--- config.mk ---
export PLATFORM = ihp-sg13g2
export DESIGN_NAME = param_fifo_flat
export DESIGN_NICKNAME = d
export VERILOG_FILES = /design/src/rtl/param_fifo_if.sv /design/src/rtl/param_fifo.sv /design/src/flat_wrapper.sv
export SDC_FILE = /design/constraint.sdc
export NUM_CORES = 1
export LEC_CHECK = 0
export BUFFER_PORTS_ARGS = -buffer_cell sg13g2_buf_2
export CAP_MARGIN = 20
export CELL_PAD_IN_SITES_DETAIL_PLACEMENT = 1
export CELL_PAD_IN_SITES_GLOBAL_PLACEMENT = 2
export CORE_UTILIZATION = 43
export DETAILED_ROUTE_END_ITERATION = 10
export MAX_ROUTING_LAYER = Metal4
export PLACE_DENSITY = 0.85
export SLEW_MARGIN = 20
export SYNTH_ARGS = -nofsm -noshare
export SYNTH_HDL_FRONTEND = slang
export SYNTH_SLANG_ARGS = --single-unit
--- constraint.sdc ---
create_clock -name CLK -period 13.7 [get_ports CLK]
set_input_delay 3.425 -clock CLK [delete_from_list [all_inputs] [get_ports CLK]]
set_output_delay 3.425 -clock CLK [all_outputs]
set_load 0.005 [all_outputs]
--- src/rtl/param_fifo_if.sv ---
// Handshake bundle between a producer/consumer pair and param_fifo.
// master = the stage driving push/pop requests, slave = the FIFO itself.
interface param_fifo_if #(
  parameter int DEPTH = 8,
  parameter int LANES = 2
);
  localparam int CW = $clog2(DEPTH) + 1;

  logic [LANES-1:0][31:0] FIFO_in;
  logic                   FIFO_WEN;
  logic                   FIFO_REN;
  logic                   FIFO_FLUSH;
  logic                   FIFO_clr_err;
  logic [LANES-1:0][31:0] FIFO_out;
  logic                   FIFO_valid;
  logic                   FIFO_empty;
  logic                   FIFO_full;
  logic                   FIFO_almost_full;
  logic                   FIFO_almost_empty;
  logic [CW-1:0]          FIFO_count;
  logic                   FIFO_overflow;
  logic                   FIFO_underflow;

  modport master (
    output FIFO_in, FIFO_WEN, FIFO_REN, FIFO_FLUSH, FIFO_clr_err,
    input  FIFO_out, FIFO_valid, FIFO_empty, FIFO_full, FIFO_almost_full,
           FIFO_almost_empty, FIFO_count, FIFO_overflow, FIFO_underflow
  );

  modport slave (
    input  FIFO_in, FIFO_WEN, FIFO_REN, FIFO_FLUSH, FIFO_clr_err,
    output FIFO_out, FIFO_valid, FIFO_empty, FIFO_full, FIFO_almost_full,
           FIFO_almost_empty, FIFO_count, FIFO_overflow, FIFO_underflow
  );
endinterface

--- src/rtl/param_fifo.sv ---
// Parametrised synchronous multi-lane FIFO with occupancy/threshold status,
// flush, full-with-pop acceptance, sticky error flags and FWFT/registered read.
module param_fifo #(
   parameter int DEPTH    = 8,
   parameter int LANES    = 2,
   parameter int AF_LEVEL = DEPTH - 1,
   parameter int AE_LEVEL = 1,
   parameter int FWFT     = 1
) (
   input logic          CLK,
   input logic          RST,
   param_fifo_if.slave  fifo
);
   localparam int PW = $clog2(DEPTH);
   localparam int CW = PW + 1;

   typedef logic [31:0] word_t;
   typedef word_t [LANES-1:0] entry_t;

   entry_t          mem [DEPTH];
   logic [PW-1:0]   rd_ptr, wr_ptr;
   logic [CW-1:0]   count;
   logic            empty, full, pop_ok, push_ok;
   logic            overflow, underflow;

   assign empty   = (count == '0);
   assign full    = (count == CW'(DEPTH));
   assign pop_ok  = fifo.FIFO_REN & ~empty;
   assign push_ok = fifo.FIFO_WEN & (~full | pop_ok);

   // NOTE: memory gets the async reset too, so the array is cleared without a clock edge.
   always_ff @(posedge CLK or posedge RST) begin
      if (RST) begin
         for (int i = 0; i < DEPTH; i++) mem[i] <= '0;
      end else if (!fifo.FIFO_FLUSH && push_ok) begin
         mem[wr_ptr] <= fifo.FIFO_in;
      end
   end

   // NOTE: sequential state uses non-blocking assignments so every reader sees pre-edge values.
   always_ff @(posedge CLK or posedge RST) begin
      if (RST) begin
         rd_ptr <= '0;
         wr_ptr <= '0;
         count  <= '0;
      end else if (fifo.FIFO_FLUSH) begin
         rd_ptr <= '0;
         wr_ptr <= '0;
         count  <= '0;
      end else begin
         if (push_ok) wr_ptr <= wr_ptr + 1'b1;
         if (pop_ok)  rd_ptr <= rd_ptr + 1'b1;
         case ({push_ok, pop_ok})
            2'b10:   count <= count + 1'b1;
            2'b01:   count <= count - 1'b1;
            default: count <= count;
         endcase
      end
   end

   // Set beats clear; a flush cycle never raises an error.
   always_ff @(posedge CLK or posedge RST) begin
      if (RST) begin
         overflow  <= 1'b0;
         underflow <= 1'b0;
      end else begin
         overflow  <= (~fifo.FIFO_FLUSH & fifo.FIFO_WEN & ~push_ok)
                    | (overflow & ~fifo.FIFO_clr_err);
         underflow <= (~fifo.FIFO_FLUSH & fifo.FIFO_REN & empty)
                    | (underflow & ~fifo.FIFO_clr_err);
      end
   end

   generate
      if (FWFT != 0) begin : g_fwft
         assign fifo.FIFO_out   = empty ? '0 : mem[rd_ptr];
         assign fifo.FIFO_valid = ~empty;
      end else begin : g_reg
         entry_t out_q;
         logic   valid_q;

         always_ff @(posedge CLK or posedge RST) begin
            if (RST) begin
               out_q   <= '0;
               valid_q <= 1'b0;
            end else if (fifo.FIFO_FLUSH) begin
               valid_q <= 1'b0;
            end else if (pop_ok) begin
               out_q   <= mem[rd_ptr];
               valid_q <= 1'b1;
            end else begin
               valid_q <= 1'b0;
            end
         end

         assign fifo.FIFO_out   = out_q;
         assign fifo.FIFO_valid = valid_q;
      end
   endgenerate

   assign fifo.FIFO_empty        = empty;
   assign fifo.FIFO_full         = full;
   assign fifo.FIFO_almost_full  = (count >= CW'(AF_LEVEL));
   assign fifo.FIFO_almost_empty = (count <= CW'(AE_LEVEL));
   assign fifo.FIFO_count        = count;
   assign fifo.FIFO_overflow     = overflow;
   assign fifo.FIFO_underflow    = underflow;
endmodule
--- src/flat_wrapper.sv ---
// flat-port wrapper written by rule: the top's interface ports become plain ports
module param_fifo_flat 
#(
   parameter int DEPTH    = 8,
   parameter int LANES    = 2,
   parameter int AF_LEVEL = DEPTH - 1,
   parameter int AE_LEVEL = 1,
   parameter int FWFT     = 1
)
  (CLK, RST, fifo_FIFO_in, fifo_FIFO_WEN, fifo_FIFO_REN, fifo_FIFO_FLUSH, fifo_FIFO_clr_err, fifo_FIFO_out, fifo_FIFO_valid, fifo_FIFO_empty, fifo_FIFO_full, fifo_FIFO_almost_full, fifo_FIFO_almost_empty, fifo_FIFO_count, fifo_FIFO_overflow, fifo_FIFO_underflow);
  param_fifo_if #(.DEPTH(DEPTH), .LANES(LANES)) fifo_i ();
  input logic CLK;
  input logic RST;
  input wire logic [$bits(fifo_i.FIFO_in)-1:0] fifo_FIFO_in;
  input wire logic [$bits(fifo_i.FIFO_WEN)-1:0] fifo_FIFO_WEN;
  input wire logic [$bits(fifo_i.FIFO_REN)-1:0] fifo_FIFO_REN;
  input wire logic [$bits(fifo_i.FIFO_FLUSH)-1:0] fifo_FIFO_FLUSH;
  input wire logic [$bits(fifo_i.FIFO_clr_err)-1:0] fifo_FIFO_clr_err;
  output wire logic [$bits(fifo_i.FIFO_out)-1:0] fifo_FIFO_out;
  output wire logic [$bits(fifo_i.FIFO_valid)-1:0] fifo_FIFO_valid;
  output wire logic [$bits(fifo_i.FIFO_empty)-1:0] fifo_FIFO_empty;
  output wire logic [$bits(fifo_i.FIFO_full)-1:0] fifo_FIFO_full;
  output wire logic [$bits(fifo_i.FIFO_almost_full)-1:0] fifo_FIFO_almost_full;
  output wire logic [$bits(fifo_i.FIFO_almost_empty)-1:0] fifo_FIFO_almost_empty;
  output wire logic [$bits(fifo_i.FIFO_count)-1:0] fifo_FIFO_count;
  output wire logic [$bits(fifo_i.FIFO_overflow)-1:0] fifo_FIFO_overflow;
  output wire logic [$bits(fifo_i.FIFO_underflow)-1:0] fifo_FIFO_underflow;
  assign fifo_i.FIFO_in = fifo_FIFO_in;
  assign fifo_i.FIFO_WEN = fifo_FIFO_WEN;
  assign fifo_i.FIFO_REN = fifo_FIFO_REN;
  assign fifo_i.FIFO_FLUSH = fifo_FIFO_FLUSH;
  assign fifo_i.FIFO_clr_err = fifo_FIFO_clr_err;
  assign fifo_FIFO_out = fifo_i.FIFO_out;
  assign fifo_FIFO_valid = fifo_i.FIFO_valid;
  assign fifo_FIFO_empty = fifo_i.FIFO_empty;
  assign fifo_FIFO_full = fifo_i.FIFO_full;
  assign fifo_FIFO_almost_full = fifo_i.FIFO_almost_full;
  assign fifo_FIFO_almost_empty = fifo_i.FIFO_almost_empty;
  assign fifo_FIFO_count = fifo_i.FIFO_count;
  assign fifo_FIFO_overflow = fifo_i.FIFO_overflow;
  assign fifo_FIFO_underflow = fifo_i.FIFO_underflow;
  param_fifo #(.DEPTH(DEPTH), .LANES(LANES), .AF_LEVEL(AF_LEVEL), .AE_LEVEL(AE_LEVEL), .FWFT(FWFT)) u_core (.CLK(CLK), .RST(RST), .fifo(fifo_i));
endmodule
--- ihp-sg13g2_excerpts/config.mk ---
# Some lines of ihp-sg13g2/config.mk
# The design's config.mk overrides what is set with ?=.
export DONT_USE_CELLS += \
sg13g2_lgcp_1 \
sg13g2_sighold \
sg13g2_slgcp_1 \
sg13g2_dfrbp_2
export IO_PLACER_V ?= Metal2
export IO_PLACER_H ?= Metal3
export MIN_ROUTING_LAYER    ?= Metal2
export MAX_ROUTING_LAYER    ?= Metal5
--- ihp-sg13g2_excerpts/tech.lef ---
# Some lines of ihp-sg13g2/lef/sg13g2_tech.lef
LAYER Metal1
  TYPE ROUTING ;
  DIRECTION HORIZONTAL ;
  PITCH 0.42 ;
  WIDTH 0.16 ;
END Metal1
LAYER Metal2
  TYPE ROUTING ;
  DIRECTION VERTICAL ;
  PITCH 0.48 ;
  WIDTH 0.20 ;
END Metal2
LAYER Metal3
  TYPE ROUTING ;
  DIRECTION HORIZONTAL ;
  PITCH 0.42 ;
  WIDTH 0.20 ;
END Metal3
LAYER Metal4
  TYPE ROUTING ;
  DIRECTION VERTICAL ;
  PITCH 0.48 ;
  WIDTH 0.20 ;
END Metal4
LAYER Metal5
  TYPE ROUTING ;
  DIRECTION HORIZONTAL ;
  PITCH 0.42 ;
  WIDTH 0.20 ;
END Metal5
# Some lines of ihp-sg13g2/lef/sg13g2_stdcell.lef
SITE CoreSite
  CLASS CORE ;
  SIZE 0.48 BY 3.78 ;
END CoreSite
--- ihp-sg13g2_excerpts/setRC.tcl ---
# Some lines of ihp-sg13g2/setRC.tcl
# kohm/um and pF/um, for estimates until the routed wires are extracted.
set_layer_rc -layer Metal2 -resistance 2.53519E-03 -capacitance 1.69121E-04
set_layer_rc -layer Metal3 -resistance 1.54329E-03 -capacitance 1.82832E-04
set_layer_rc -layer Metal4 -resistance 6.31424E-04 -capacitance 1.66454E-04
set_layer_rc -layer Metal5 -resistance 6.84051E-04 -capacitance 8.57431E-05
set_wire_rc -signal -resistance 2.07259E-03 -capacitance 1.73072E-04
set_wire_rc -clock -resistance 2.48603E-03 -capacitance 1.44812E-04
--- ihp-sg13g2_excerpts/cells.lib ---
/* An excerpt, not the whole library; the values are those that the flow read. It holds, for a
   selection of cell families, the type with the most total area after synthesis (run 1). Some cells
   of the worst setup path after synthesis (run 1) are included. Delay tables are given for some
   arcs of that path, cut to the rows and columns near its slews and loads. Of an arc's conditions,
   only those that set its delay on the path are kept. Further tables are examples, with their first
   few index points only. Other cells, attributes and tables are omitted. */
/* ihp-sg13g2/lib/sg13g2_stdcell_typ_1p20V_25C.lib */
library (sg13g2_stdcell_typ_1p20V_25C) {
  delay_model : table_lookup;
  capacitive_load_unit (1,pf);
  leakage_power_unit : "1pW";
  time_unit : "1ns";
  voltage_unit : "1V";
  nom_temperature : 25;
  nom_voltage : 1.2;
  operating_conditions (sg13g2_stdcell_typ_1p20V_25C) {
    process : 1;
    temperature : 25;
    voltage : 1.2;
  }
  power_lut_template (POWER_7x7ds1) {
    variable_1 : input_transition_time;
    variable_2 : total_output_net_capacitance;
  }
  lu_table_template (TIMING_DELAY_7x7ds1) {
    variable_1 : input_net_transition;
    variable_2 : total_output_net_capacitance;
  }
  power_lut_template (passive_POWER_7x1ds1) {
    variable_1 : input_transition_time;
  }
  cell (sg13g2_buf_16) {
    area : 45.36;
    cell_leakage_power : 1385.39;
    pin (X) {
      direction : "output";
      function : "A";
      max_capacitance : 4.8;
    }
    pin (A) {
      direction : "input";
      capacitance : 0.0170499;
    }
  }
  cell (sg13g2_buf_8) {
    area : 23.5872;
    pin (X) {
      direction : "output";
      function : "A";
      max_capacitance : 2.4;
      timing () {
        related_pin : "A";
        timing_sense : positive_unate;
        timing_type : combinational;
        cell_rise (TIMING_DELAY_7x7ds1) {
          index_1 ("0.0186, 0.0966, 0.174");
          index_2 ("0.001, 0.1872");
          values ( \
            "0.0558704, 0.128711", \
            "0.0936785, 0.167695", \
            "0.118276, 0.194256" \
          );
        }
        cell_fall (TIMING_DELAY_7x7ds1) {
          index_1 ("0.0186, 0.0966, 0.174");
          index_2 ("0.001, 0.1872");
          values ( \
            "0.0630408, 0.128584", \
            "0.100198, 0.166951", \
            "0.124937, 0.193854" \
          );
        }
      }
    }
    pin (A) {
      direction : "input";
      capacitance : 0.00856578;
    }
  }
  cell (sg13g2_dfrbpq_1) {
    area : 48.9888;
    cell_leakage_power : 510.516;
    pin (Q) {
      direction : "output";
      function : "IQ";
      max_capacitance : 0.3;
    }
    pin (CLK) {
      direction : "input";
      capacitance : 0.00276968;
      internal_power () {
        rise_power (passive_POWER_7x1ds1) {
          index_1 ("0.0186, 0.0966");
          values ( \
            "0.0110468, 0.0106605" \
          );
        }
      }
    }
    pin (D) {
      direction : "input";
      capacitance : 0.00141962;
    }
    pin (RESET_B) {
      direction : "input";
      capacitance : 0.00508666;
    }
    ff (IQ,IQN) {
      clear : "RESET_B'";
      clocked_on : "CLK";
      next_state : "D";
    }
  }
  cell (sg13g2_mux2_1) {
    area : 18.144;
    cell_leakage_power : 246.339;
    pin (X) {
      direction : "output";
      function : "(!S*A0)+(S*A1)";
      max_capacitance : 0.3;
      timing () {
        related_pin : "S";
        timing_sense : negative_unate;
        timing_type : combinational;
        when : "(A0 * !A1)";
        cell_rise (TIMING_DELAY_7x7ds1) {
          index_1 ("0.0186, 0.0966, 0.174");
          index_2 ("0.001, 0.0234");
          values ( \
            "0.115562, 0.184804", \
            "0.148863, 0.218209", \
            "0.169573, 0.238893" \
          );
        }
      }
      internal_power () {
        related_pin : "S";
        rise_power (POWER_7x7ds1) {
          index_1 ("0.0186, 0.0966, 0.174");
          index_2 ("0.001, 0.0234, 0.039");
          values ( \
            "0.00907677, 0.00945737, 0.00948487", \
            "0.00898543, 0.00934673, 0.00940513", \
            "0.00895423, 0.00924473, 0.00930633" \
          );
        }
      }
    }
    pin (A0) {
      direction : "input";
      capacitance : 0.00278055;
    }
    pin (A1) {
      direction : "input";
      capacitance : 0.00288461;
    }
    pin (S) {
      direction : "input";
      capacitance : 0.00505031;
    }
  }
  cell (sg13g2_nand2b_2) {
    area : 14.5152;
    pin (Y) {
      direction : "output";
      function : "!(!A_N*B)";
      max_capacitance : 0.6;
      timing () {
        related_pin : "B";
        timing_sense : negative_unate;
        timing_type : combinational;
        cell_fall (TIMING_DELAY_7x7ds1) {
          index_1 ("0.0186, 0.0966, 0.174");
          index_2 ("0.001, 0.0468, 0.078");
          values ( \
            "0.0274965, 0.129096, 0.195818", \
            "0.0485484, 0.170376, 0.237851", \
            "0.0602434, 0.206255, 0.277839" \
          );
        }
      }
    }
    pin (A_N) {
      direction : "input";
      capacitance : 0.00219968;
    }
    pin (B) {
      direction : "input";
      capacitance : 0.00561566;
    }
  }
  cell (sg13g2_nor2_1) {
    area : 7.2576;
    cell_leakage_power : 82.9235;
    pin (Y) {
      direction : "output";
      function : "!(A+B)";
      max_capacitance : 0.3;
    }
    pin (A) {
      direction : "input";
      capacitance : 0.00304068;
    }
    pin (B) {
      direction : "input";
      capacitance : 0.00291906;
    }
  }
  cell (sg13g2_o21ai_1) {
    area : 9.072;
    cell_leakage_power : 126.64;
    pin (Y) {
      direction : "output";
      function : "!((A1+A2)*B1)";
      max_capacitance : 0.3;
    }
    pin (A1) {
      direction : "input";
      capacitance : 0.00337155;
    }
    pin (A2) {
      direction : "input";
      capacitance : 0.0033406;
    }
    pin (B1) {
      direction : "input";
      capacitance : 0.00320963;
    }
  }
  cell (sg13g2_or2_1) {
    area : 9.072;
    pin (X) {
      direction : "output";
      function : "(A+B)";
      max_capacitance : 0.3;
      timing () {
        related_pin : "B";
        timing_sense : positive_unate;
        timing_type : combinational;
        cell_fall (TIMING_DELAY_7x7ds1) {
          index_1 ("0.0186, 0.0966");
          index_2 ("0.001, 0.0234, 0.039");
          values ( \
            "0.0860163, 0.150795, 0.186651", \
            "0.117977, 0.183621, 0.219802" \
          );
        }
      }
    }
    pin (A) {
      direction : "input";
      capacitance : 0.00246875;
    }
    pin (B) {
      direction : "input";
      capacitance : 0.00229712;
    }
  }
}
## After elaboration in Yosys (flattened, before gate mapping)

Index checks and enable logic that the tools add are counted.

| storage, ports and cells | value |
|---|---|
| register bits after elaboration | 524 |
| bits of input ports | 70 |
| output and inout bits | 75 |
| logic and storage cells | 71 |

| cells by class | value |
|---|---|
| add/sub/neg operators | 4 |
| order comparisons | 5 |
| equal/unequal tests | 3 |
| muxes and demuxes | 13 |
| bitwise gates (word level) | 18 |
| reductions and logical operators | 7 |

Operators with widths:

| operator | count |
|---|---|
| $bwmux W512 | 1 |
| $mux W64 | 4 |
| $bmux W64 S3 | 1 |
| $demux W64 S3 | 1 |
| $mux W3 | 4 |
| $and A1 B1 Y1 | 8 |
| $ge A4 B4 Y1 const B | 2 |
| $not A3 Y4 | 2 |
| $pmux W4 S2 | 1 |
| $add A3 B1 Y3 const B | 2 |
| $not A1 Y1 | 5 |
| $add A4 B1 Y4 const B | 1 |
| $eq A4 B4 Y1 const B | 1 |
| $ge A4 B3 Y1 const B | 1 |
| $le A4 B1 Y1 const B | 1 |
| $logic_not A4 Y1 | 1 |
| $lt A4 B1 Y1 const B | 1 |
| $mux W4 | 1 |
| $reduce_bool A2 Y1 | 2 |
| $sub A4 B1 Y4 const B | 1 |
| $or A1 B1 Y1 | 3 |
| $reduce_bool A3 Y1 | 1 |
| $eq A2 B1 Y1 const B | 1 |
| $eq A2 B2 Y1 const B | 1 |
| 2 further kinds | 3 |

## Logic depth before layout (Yosys ltp)

Gate-level depths: netlist (run 1).

| logic depth | value |
|---|---|
| depth after elaboration | 8 |
| gate-level depth with buffers | 9 |
| mapped depth without buffers | 5 |

## Worst setup path after synthesis (run 1)

Ideal clock, no wire load.

| path | value |
|---|---|
| path type | in2reg |
| from | in fifo_FIFO_WEN |
| to | reg u_core.mem[265] (netlist name) |
| library setup time | 0.118 ns |
| arrival | 4.260 ns |
| data required time | 13.582 ns |
| path slack | 9.323 ns |
| stages on the path | 9 |
| buffers on the path | 5 |
| path through | buf_8 -> nand2b_2 -> or2_1 -> buf_4 -> or4_1 -> buf_8 -> buf_16 -> buf_16 -> mux2_1 |

| on the way | value |
|---|---|
| longest elaborated chain between the ends | 2 |

Ends and longest elaborated chain:

| what | RTL line | source |
|---|---|---|
| start, declared | flat_wrapper.sv:15 | `input wire logic [$bits(fifo_i.FIFO_WEN)-1:0] fifo_FIFO_WEN;` |
| $and A1 B1 Y1 | param_fifo.sv:29 | `assign push_ok = fifo.FIFO_WEN & (~full \| pop_ok);` |
| $logic_and A1 B1 Y1 | param_fifo.sv:35 | `end else if (!fifo.FIFO_FLUSH && push_ok) begin` |
| end signal, assigned by index | param_fifo.sv:36 | `mem[wr_ptr] <= fifo.FIFO_in;` |
| end, declared | param_fifo.sv:20 | `entry_t mem [DEPTH];` |

Every way passes these cells.
A chain may end at the register's enable or synchronous reset.

## Worst setup path after layout (run 1)

| path | value |
|---|---|
| from | reg u_core.rd_ptr[1] |
| to | out fifo_FIFO_out[38] |

| on the way | value |
|---|---|
| longest elaborated chain between the ends | 5 |

Ends and longest elaborated chain:

| what | RTL line | source |
|---|---|---|
| start, declared | param_fifo.sv:21 | `logic [PW-1:0] rd_ptr, wr_ptr;` |
| start signal, assigned | param_fifo.sv:52 | `if (pop_ok) rd_ptr <= rd_ptr + 1'b1;` |
| $not A3 Y4 (implied by the code) | param_fifo.sv:76 | `assign fifo.FIFO_out = empty ? '0 : mem[rd_ptr];` |
| $bmux W64 S3 | param_fifo.sv:76 |  |
| $mux W64 (implied by the code) (2 in series) | param_fifo.sv:76 |  |
| $mux W64 | param_fifo.sv:76 |  |
| end, declared | flat_wrapper.sv:19 | `output wire logic [$bits(fifo_i.FIFO_out)-1:0] fifo_FIFO_out;` |

Every way passes these cells. The select of a mux whose other input is x is not followed.

## The excerpt's cells in the synthesized netlist (run 1)

Cells by type:

| cell type | count | area (um2) |
|---|---|---|
| dfrbpq_1 | 524 | 25670.1 |
| mux2_1 | 704 | 12773.4 |
| buf_16 | 51 | 2313.4 |
| nor2_1 | 134 | 972.5 |
| o21ai_1 | 75 | 680.4 |
| buf_8 | 10 | 235.9 |
| nand2b_2 | 2 | 29.0 |
| or2_1 | 1 | 9.1 |
| other types (23) | 467 | 4214.9 |
| all cells | 1968 | 46898.6 |

## Cell delays on the worst setup path before layout (run 1)

Ideal clock, no wire load.

| start of the path | value |
|---|---|
| path type | in2reg |
| input arrival | 3.4250 ns |

Arc by arc:

| cell type | timing arc | transitions | input transition (ns) | fanout | load capacitance (pF) | arc delay (ns) |
|---|---|---|---|---|---|---|
| buf_8 | A->X | rise->rise | 0.0000 | 8 | 0.0249 | 0.0562 |
| nand2b_2 | B->Y | rise->fall | 0.0251 | 3 | 0.0109 | 0.0515 |
| or2_1 | B->X | fall->fall | 0.0476 | 1 | 0.0036 | 0.1053 |
| buf_4 | A->X | fall->fall | 0.0301 | 4 | 0.0091 | 0.0736 |
| or4_1 | D->X | fall->fall | 0.0227 | 1 | 0.0084 | 0.1708 |
| buf_8 | A->X | fall->fall | 0.0594 | 2 | 0.0252 | 0.0911 |
| buf_16 | A->X | fall->fall | 0.0263 | 10 | 0.1088 | 0.0860 |
| buf_16 | A->X | fall->fall | 0.0363 | 10 | 0.0500 | 0.0803 |
| mux2_1 | S->X | fall->rise | 0.0258 | 1 | 0.0014 | 0.1199 |

| end of the path | value |
|---|---|
| arrival | 4.2596 ns |
| data required time | 13.5822 ns |
| path slack | 9.3226 ns |

==> run_results.csv, run 1 <==
group,metric,value,unit
floorplan,core,107000,um2
yosys,syn_avg_cell_area,23.8,um2
status,run_status,"finished, violations left",
yosys,syn_nets,2038,
yosys,synth_commonest_cells,"704 x mux2_1, 524 x dfrbpq_1, 134 x nor2_1",
clock_network,cts_buffers,83,
grt,grt_antenna_before_repair,0,
floorplan,taps,0,
timing,holdWs,0.292,ns
finish,area_growth,8.16,%
grt,grt_pass1_vias,17820,
route,firstDrtPassIters,4,
timing,slew_headroom,71.9,%
finish,drive_above_1_share,11.0,%
timing,clock_skew,0.0193,ns
floorplan,fp.dieW,365,um
critical_path,crit_path_max_fanout,8,
place,place_congestion,0.600,
clock_network,cts_tree,"built",
clock_network,clock_sinks,524,
power,pwr_density_cell,85.1,nW/um2
route,vias,15843,
critical_path,worstPathRequired,10.27,ns
yosys,synth_cell_types,31,
yosys,postSynthCellCount,1968,
timing,worst_slack,7.59,ns
grt,grtUsageTotal,12.1,%
clock_network,ctsResizeCount,0,
yosys,yosys.area.top_type,"dfrbpq_1",
yosys,syn_area,46900,um2
timing,period_minus_slack,6.11,ns
finish,fillers,6412,
floorplan,rows,86,
timing,rsz0062_at_grt,"false",
clock_network,path_clk_slew,0.02,ns
yosys,synth_warnings,1,
critical_path,startpoint_type,"flop",
yosys,yosys-top-cells-area,"dfrbpq_1 55%, mux2_1 27%, buf_16 4.9%",
yosys,synth_ff_type,"dfrbpq_1",
grt,grtUsagemetal3,14.4,%
clock_network,h-tree-depth,4,
timing,finalSetupTns,0,ns
grt,grt_overflow,0,
power,report.power.total,0.00432,W
clock_network,cts_root_buf,"buf_16",
timing,slew_viol_final,0,
timing,setup-violations-final,0,
finish,antenna_cells,0,
critical_path,cp.arrival,2.69,ns
floorplan,start_util,43.7,%
route,drc,0,
grt,grtUsagemetal2,21.3,%
finish,fin_nets,2320,
flow_run,maxCapViolations,0,
status,violations,"max-fanout violations",
route,postRouteAntennaNets,0,
route,wl_per_cell,39.5,um
timing,drv_fanout,1,
worst_hold_path,hold_path_class,"reg -> reg",
timing,fin_crit_sh,44.6,%
place,port-buffer-count,144,
clock_network,clock_latency,0.34,ns
grt,grt_pass1_wl,138000,um
power,ir_drop,0.893,mV
timing,finalHoldViolations,0,
route,routed_wl,89500,um
clock_network,cts_setup_buffers,0,
place,dp_hpwl,64900,um
yosys,ys_seq_elements,524,
yosys,yosysMostFrequentCell,"mux2_1",
yosys,synth_top_area_share,54.7,%
critical_path,critPathKind,"reg -> out",
grt,grt_busiest_layer,"Metal2",
clock_network,cts.path.max_buffers,3,
grt,grt_max_degree,17,
route,dr.first_iter.drc_count,648,
place,dp_slack,7.96,ns
grt,metal4_usage,0.0189,%
yosys,synth_seq_area_share,54.7,%
critical_path,worstSetupEndpointType,"output port",
floorplan,die_h,365,um
timing,max_clock_freq,164,MHz
clock_network,cts-hold-fix-buffers,0,
floorplan,dieArea,133000,um2
route,via_per_inst,7.00,
power,cellLeakagePower,3730,nW
floorplan,top_level_ports,145,
timing,tightest_slew,0.704,ns
-- metal layers --
metal   vias to the layer above  wire length, um
Metal2                     7797            48400
Metal5                        -                0
Metal3                      151            40200
Metal4                        0              860
Metal1                     7895                -
-- worst max-delay path, stage by stage (launching register included) --
cell and delay (ns):
dfrbpq_1 0.24, buf_1 0.14, buf_1 0.20, buf_1 0.20, buf_1 0.22, buf_1 0.19, buf_1 0.18, buf_1 0.20
buf_1 0.25, mux2_1 0.17, o21ai_1 0.06, nor4_1 0.15, buf_2 0.13
-- registers in the layout, summed over array words and instances (netlist names) --
signal and flops:
u_core.rd_ptr 3, u_core.fifo.FIFO_overflow 1, u_core.wr_ptr 3, u_core.fifo.FIFO_underflow 1, u_core.fifo.FIFO_count 4, u_core.mem 512
-- report_power, final --
| group | internal (W) | switching, W | total [W] |
|---|---|---|---|
| clock network | 0.00103 | 0.000487 | 0.00152 |
| logic | 0.000207 | 0.000175 | 0.000383 |
| registers | 0.00234 | 0.0000740 | 0.00242 |
-- per-stage QoR --
stage	cells	area, um2	util (%)
detailed placement	2165	46300	43.2
global placement	2165	46300	43.2
global route	2263	50700	47.3
floorplan	1968	46900	-
CTS	2263	50700	47.3
finish	2263	50700	47.3
-- cells in the final DEF (no fill, tap or decap) --
cell and n:
a21o_1 2, nor4_2 1, a21oi_1 5, or2_1 1, nand3_1 66, inv_4 1, or4_2 1, nand4_1 3
nor3_1 4, and4_2 2, o21ai_1 75, nand2b_2 2, mux2_1 704, and3_1 3, nor2_1 134, dfrbpq_1 524
nand2b_1 69, buf_16 97, or4_1 4, a221oi_1 1, inv_1 8, nor4_1 66, and2_1 2, nor2b_1 3
xor2_1 3, buf_1 264, buf_2 144, or3_1 4, nor2_2 1, nand2_1 69
-- worst paths after layout --
check,startpoint,end,slack [ns],cells past startpoint
setup / recovery,u_core.rd_ptr[1],fifo_FIFO_out[38],7.59,12
hold / removal,u_core.fifo.FIFO_underflow,u_core.fifo.FIFO_underflow,0.29,2
setup reg to reg,u_core.fifo.FIFO_count[1],u_core.mem[468],11.15,8
hold reg to reg,u_core.fifo.FIFO_underflow,u_core.fifo.FIFO_underflow,0.29,2
max in group asynchronous,RST,u_core.fifo.FIFO_count[0],8.58,9
min in group asynchronous,RST,u_core.mem[21],3.64,3
-- cell families (layout without fill, tap and decap cells) --
kind of cell	after synthesis	count (layout)	share of synthesized area [%]
AOI/OAI and AO/OA	83	83	1.63
DFF	524	524	54.7
and+or+nand+nor	435	435	8.10
xor gates and xnor gates	3	3	0.0929
muxes	704	704	27.2
buffers and inverters	219	514	8.21
-- layout make-up --
| type | instances | area, um2 | area share [%] |
|---|---|---|---|
| clock buffers | 97 | 4400 | 8.67 |
| clock inverters | 1 | 10.9 | 0.0215 |
| inverters | 8 | 43.5 | 0.0858 |
| multi-input cells | 1225 | 17400 | 34.3 |
| flip-flops and latches | 524 | 25700 | 50.6 |
| repair buffers | 408 | 3220 | 6.35 |
Power figures use the tool's default switching activity.
==> inputs of run 2 (changes only) <==
- ABC_AREA: default -> 1
- CORE_UTILIZATION: 43 -> 42
- PLACE_DENSITY: 0.85 -> 0.89
- clock period: 13.7 -> 6.4 ns (I/O delays scaled with it)
==> run 2 against run 1 <==
  * The run still ends with max-fanout violations unresolved
  * Power up 140%
  * Cell count rose by 34%
  * Clock-buffer cell count stayed put
  * Clock power up 110%
  * Global-route usage increased by 0.93 points
  * Register-to-register slack got worse by 7.1 ns
  * Core utilization shrank 0.82 points
  * Cell area increased by 0.13%
  * Die area is 1.3% higher
  * Critical path type unchanged
  * Critical endpoint is now fifo_FIFO_out[39]
==> run_results.csv, run 2 <==
group,metric,value,unit
timing,rsz0062_at_grt,"false",
place,port-buffer-count,144,
finish,regMostFlops,"u_core.mem",
yosys,ys_seq_elements,524,
finish,fin_nets,3084,
timing,period_minus_slack,4.05,ns
grt,grt_pass1_wl,155000,um
place,place_congestion,0.605,
clock_network,cts_tree,"built",
route,firstDrtPassIters,4,
route,wl_metal2,55000,um
status,run_status,"finished, violations left",
status,violations,"max-fanout violations",
finish,mostFrequentLayoutCell,"dfrbpq_1",
route,via_per_inst,6.69,
route,postRouteAntennaNets,0,
grt,grt_pass1_vias,21529,
timing,drv_fanout,1,
yosys,synth_cell_types,25,
clock_network,cts-hold-fix-buffers,0,
route,drc,0,
clock_network,path_clk_slew,0.03,ns
floorplan,die_h,368,um
timing,max_clock_freq,247,MHz
finish,fin_cells,3027,
finish,largest_reg_flops,512,
floorplan,dieArea,135000,um2
floorplan,core,109000,um2
place,dp_hpwl,75700,um
route,routed_wl,99700,um
timing,tightest_slew,0.464,ns
floorplan,fp.dieW,368,um
floorplan,start_util,42.5,%
route,wl_per_cell,32.9,um
floorplan,top_level_ports,145,
clock_network,cts.path.max_buffers,3,
critical_path,cp.arrival,2.45,ns
yosys,yosysMostFrequentCell,"dfrbpq_1",
place,place_inst,2929,
yosys,yosys.area.top_type,"dfrbpq_1",
yosys,syn_area,46500,um2
yosys,synth_top_area_share,55.2,%
grt,grt_overflow,0,
clock_network,h-tree-depth,4,
route,metal4WireLength,1780,um
grt,grt_max_degree,17,
critical_path,worstSetupEndpointType,"output port",
critical_path,startpoint_type,"flop",
yosys,synth_ff_type,"dfrbpq_1",
finish,antenna_cells,0,
clock_network,ctsResizeCount,0,
critical_path,worstPathRequired,4.80,ns
timing,setup-violations-final,0,
clock_network,clock_latency,0.34,ns
critical_path,critPathKind,"reg -> out",
yosys,postSynthCellCount,2632,
yosys,synth_commonest_cells,"524 x dfrbpq_1, 520 x o21ai_1, 268 x a21oi_1",
clock_network,cts_buffers,83,
floorplan,rows,87,
yosys,syn_avg_cell_area,17.7,um2
timing,clock_skew,0.00669,ns
critical_path,path_cells,"buf_1 -> nand2_1 -> inv_1 -> buf_1 -> buf_1 -> buf_1 -> buf_1 -> buf_1 -> buf_1 -> a22oi_1 -> nand3_1 -> and3_1 -> buf_2",
critical_path,crit_path_max_incr_delay,0.25,ns
worst_hold_path,hold_path_class,"reg -> reg",
finish,drive_above_1_share,15.8,%
clock_network,cts_setup_buffers,0,
timing,finalSetupTns,0,ns
timing,slew_viol_final,0,
power,cellLeakagePower,3690,nW
finish,fillers,7260,
critical_path,cpMostUsedCell,"buf_1",
yosys,yosys-top-cells-area,"dfrbpq_1 55%, o21ai_1 10%, nand2_2 5.4%",
power,pwr_density_cell,200,nW/um2
route,wl_metal3,42900,um
grt,grtUsageTotal,13.0,%
finish,area_growth,9.29,%
timing,slew_headroom,81.5,%
power,ir_drop,9.45,mV
finish,final_cell_mix,"524 x dfrbpq_1, 520 x o21ai_1, 374 x buf_1, 268 x a21oi_1, 230 x nand2_2",
route,dr.first_iter.drc_count,936,
timing,fin_crit_sh,63.3,%
critical_path,crit_path_max_fanout,8,
timing,finalHoldViolations,0,
grt,grt_antenna_before_repair,0,
yosys,synth_warnings,1,
yosys,synth_seq_area_share,55.2,%
flow_run,maxCapViolations,0,
critical_path,cpMaxStageDelayCell,"buf_1",
route,vias,20258,
clock_network,clock_sinks,524,
clock_network,cts_root_buf,"buf_16",
yosys,syn_nets,2702,
floorplan,taps,0,
[run 2: final cells by class]
type	instances	area, um2	area share (%)
clock buffer	97	4400	8.66
multi-input combinational	1679	15600	30.6
timing repair buffer	518	4020	7.92
sequential	524	25700	50.5
clock inverter	1	10.9	0.0214
inverter	208	1140	2.24
[run 2: path summary, 6_finish.rpt]
| kind | start | endpoint | slack (ns) | depth (start not counted) |
|---|---|---|---|---|
| hold / removal | u_core.mem[7] | u_core.mem[7] | 0.29 | 2 |
| setup / recovery | u_core.rd_ptr[1] | fifo_FIFO_out[39] | 2.35 | 13 |
| hold reg to reg | u_core.mem[7] | u_core.mem[7] | 0.29 | 2 |
| setup reg to reg | u_core.fifo.FIFO_count[1] | u_core.mem[218] | 4.01 | 11 |
| max in group asynchronous | RST | u_core.mem[302] | 3.30 | 8 |
| min in group asynchronous | RST | u_core.mem[24] | 1.55 | 2 |
[run 2: power by group]
group,switching [W],internal (W),total (W)
Sequential,0.000195,0.00512,0.00532
Clock,0.00105,0.00220,0.00325
Combinational,0.000947,0.000635,0.00158
[run 2: critical path: cells and delay by family, from the launching register on]
family	cells	cell delay (ns)
buffers and inverters	9	1.53
AND/OR/NAND/NOR	3	0.29
flip-flops	1	0.21
AO/OA/AOI/OAI	1	0.07
[run 2: through the flow]
step / setup WS, ns / total power, W / util, % / hold WS (ns) / cell area [um2]
after CTS: 2.32 / 0.0102 / 46.5 / 0.290 / 50800
after floorplan: 0.167 / 0.00633 / - / 0.267 / 46500
after global routing: 2.05 / 0.0105 / 46.5 / 0.301 / 50800
after global placement: 2.74 / 0.00686 / 42.5 / 0.278 / 46400
final: 2.35 / 0.0102 / 46.5 / 0.290 / 50800
after detailed placement: 2.62 / 0.00694 / 42.5 / 0.282 / 46400
[run 2: cell families after synthesis]
| kind of cell | synth area share [%] |
|---|---|
| compound gates | 18.3 |
| simple gates | 15.1 |
| flops | 55.2 |
| buf+inv | 11.3 |
| xor+xnor | 0.0625 |
[run 2: layer usage]
metal / vias to the layer above / share of wire [%] / global-route usage (%)
Metal1: 10107 / - / -
Metal2: 9849 / 55 / 24.1
Metal3: 302 / 43 / 14.5
Metal4: 0 / 1.8 / 0.0775
Metal5: - / 0 / -
==> inputs of run 3 (changes only) <==
- ABC_AREA: 1 -> 0
- CORE_UTILIZATION: 42 -> 41
- PLACE_DENSITY: 0.89 -> 0.85
- clock period: 6.4 -> 3.4 ns (I/O delays scaled with it)
==> run 3 against run 2 <==
  * Global-route usage fell by 1.2 points
  * Core utilization is 1.6 points lower
  * Worst hold slack lost 0.0030 ns
  * Sequential share of layout area is 0.25 points lower
  * The flow still finishes with violations (max-fanout violations)
  * Non-clock buffer count decreased by 85
  * Power increased by 71%
  * Routed wire length down 7.6%
==> run_results.csv, run 3 (synthesis gave the netlist of run 1 again) <==
group,metric,value,unit
timing,tightest_slew,0.857,ns
finish,final_cell_mix,"704 x mux2_1, 524 x dfrbpq_1, 254 x buf_1, 168 x buf_2, 134 x nor2_1",
power,pwr_density_cell,341,nW/um2
timing,fin_crit_sh,85.4,%
clock_network,cts_buffers,83,
timing,finalHoldViolations,0,
critical_path,path_cells,"buf_1 -> buf_1 -> buf_1 -> mux2_1 -> nor2_1 -> nor4_1 -> buf_2",
grt,grt_overflow,0,
critical_path,cpMostUsedCell,"buf_1",
place,port-buffer-count,144,
route,via_per_inst,6.92,
floorplan,rows,89,
grt,grt_max_degree,17,
floorplan,dieArea,139000,um2
timing,clock_skew,0.0157,ns
finish,fin_nets,2345,
clock_network,path_clk_slew,0.03,ns
route,routed_wl,92100,um
grt,grtUsageTotal,11.8,%
finish,mostFrequentLayoutCell,"mux2_1",
timing,slew_headroom,65.8,%
timing,drv_fanout,1,
critical_path,crit_path_max_fanout,8,
finish,drive_above_1_share,12.5,%
clock_network,clock_latency,0.34,ns
route,vias,15839,
clock_network,h-tree-depth,4,
grt,grt_pass1_vias,17918,
route,wl_per_cell,40.3,um
finish,area_growth,8.84,%
place,dp_slack,0.689,ns
route,firstDrtPassIters,4,
place,place_congestion,0.603,
critical_path,cpMaxStageDelayCell,"dfrbpq_1",
status,violations,"max-fanout violations",
finish,fin_area,51000,um2
floorplan,fp.dieW,373,um
floorplan,top_level_ports,145,
clock_network,clock_sinks,524,
route,postRouteAntennaNets,0,
timing,setup-violations-final,0,
timing,slew_viol_final,0,
finish,postLayoutCoreUtil,44.9,%
critical_path,startpoint_type,"flop",
timing,holdWs,0.287,ns
timing,worst_slack,0.496,ns
route,drc,0,
place,placed_area,46600,um2
floorplan,taps,0,
route,dr.first_iter.drc_count,651,
finish,regMostFlops,"u_core.mem",
floorplan,start_util,41.3,%
timing,finalSetupTns,0,ns
timing,max_clock_freq,344,MHz
flow_run,maxCapViolations,0,
finish,largest_reg_flops,512,
critical_path,cp.arrival,2.05,ns
grt,grt_pass1_wl,140000,um
worst_hold_path,hold_path_class,"reg -> reg",
clock_network,ctsResizeCount,0,
timing,rsz0062_at_grt,"false",
power,cellLeakagePower,4110,nW
clock_network,cts-hold-fix-buffers,0,
clock_network,cts_root_buf,"buf_16",
critical_path,worstPathRequired,2.55,ns
clock_network,cts_setup_buffers,0,
critical_path,crit_path_max_incr_delay,0.36,ns
finish,antenna_cells,0,
floorplan,core,114000,um2
place,dp_hpwl,66900,um
clock_network,cts_tree,"built",
status,run_status,"finished, violations left",
clock_network,cts.path.max_buffers,3,
critical_path,worstSetupEndpointType,"output port",
grt,grt_antenna_before_repair,0,
critical_path,critPathKind,"reg -> out",
timing,period_minus_slack,2.90,ns
floorplan,die_h,373,um
power,ir_drop,4.09,mV
==> run 3: cell types whose count changed in the layout (fill, tap and decap cells not counted), moves of 61 or more <==
cell	before	now
and3_1	64	3
a22oi_1	123	0
nand2_2	230	0
o21ai_1	520	75
nand2b_1	1	69
nand2_1	181	69
buf_1	374	254
mux2_1	0	704
a21oi_1	268	5
nand3_1	134	66
nor4_1	0	66
inv_1	205	7
==> run 3: worst paths after layout <==
check / cells after the start / slack [ns] / from / to
worst max-delay path: 7 / 0.50 / u_core.rd_ptr[1] / fifo_FIFO_out[22]
worst min-delay path: 2 / 0.29 / u_core.fifo.FIFO_underflow / u_core.fifo.FIFO_underflow
max in group asynchronous: 6 / 1.60 / RST / u_core.mem[107]
worst min register to register: 2 / 0.29 / u_core.fifo.FIFO_underflow / u_core.fifo.FIFO_underflow
min in group asynchronous: 3 / 0.91 / RST / u_core.mem[482]
worst max register to register: 7 / 1.30 / u_core.fifo.FIFO_count[3] / u_core.mem[489]
==> run 3: per-stage QoR <==
step,cells,total power (W)
after floorplan,1968,0.0109
after global placement,2190,0.0113
after detailed placement,2190,0.0114
after CTS,2288,0.0175
after global routing,2288,0.0179
final,2288,0.0174
==> run 3: routing by layer <==
metal / part of all wire (%) / vias up / routed length, um / track usage [%]
Metal1: - / 7954 / - / -
Metal2: 54 / 7775 / 50000 / 20.8
Metal3: 45 / 110 / 41600 / 14.0
Metal4: 0.66 / 0 / 609 / 0.0512
Metal5: 0 / - / 0 / -
==> run 3: worst max-delay path, delay by kind of cell (launching register included) <==
kind                   cells  cell delay, ns
buffers and inverters      4            0.94
DFF                        1            0.36
and+or+nand+nor            2            0.26
muxes                      1            0.17
==> run 3: cell type report <==
class	instances	area (um2)
Clock buffer	97	4400
Sequential cell	524	25700
Multi-Input combinational cell	1225	17400
Inverter	8	49.0
Clock inverter	1	10.9
Fill cell	6948	62600
Timing Repair Buffer	433	3540
==> run 3: where the power goes <==
part	total (W)	switching (W)	internal (W)
sequential	0.00974	0.000297	0.00944
clock	0.00610	0.00196	0.00414
combinational	0.00157	0.000727	0.000847
total	0.0174	0.00298	0.0144
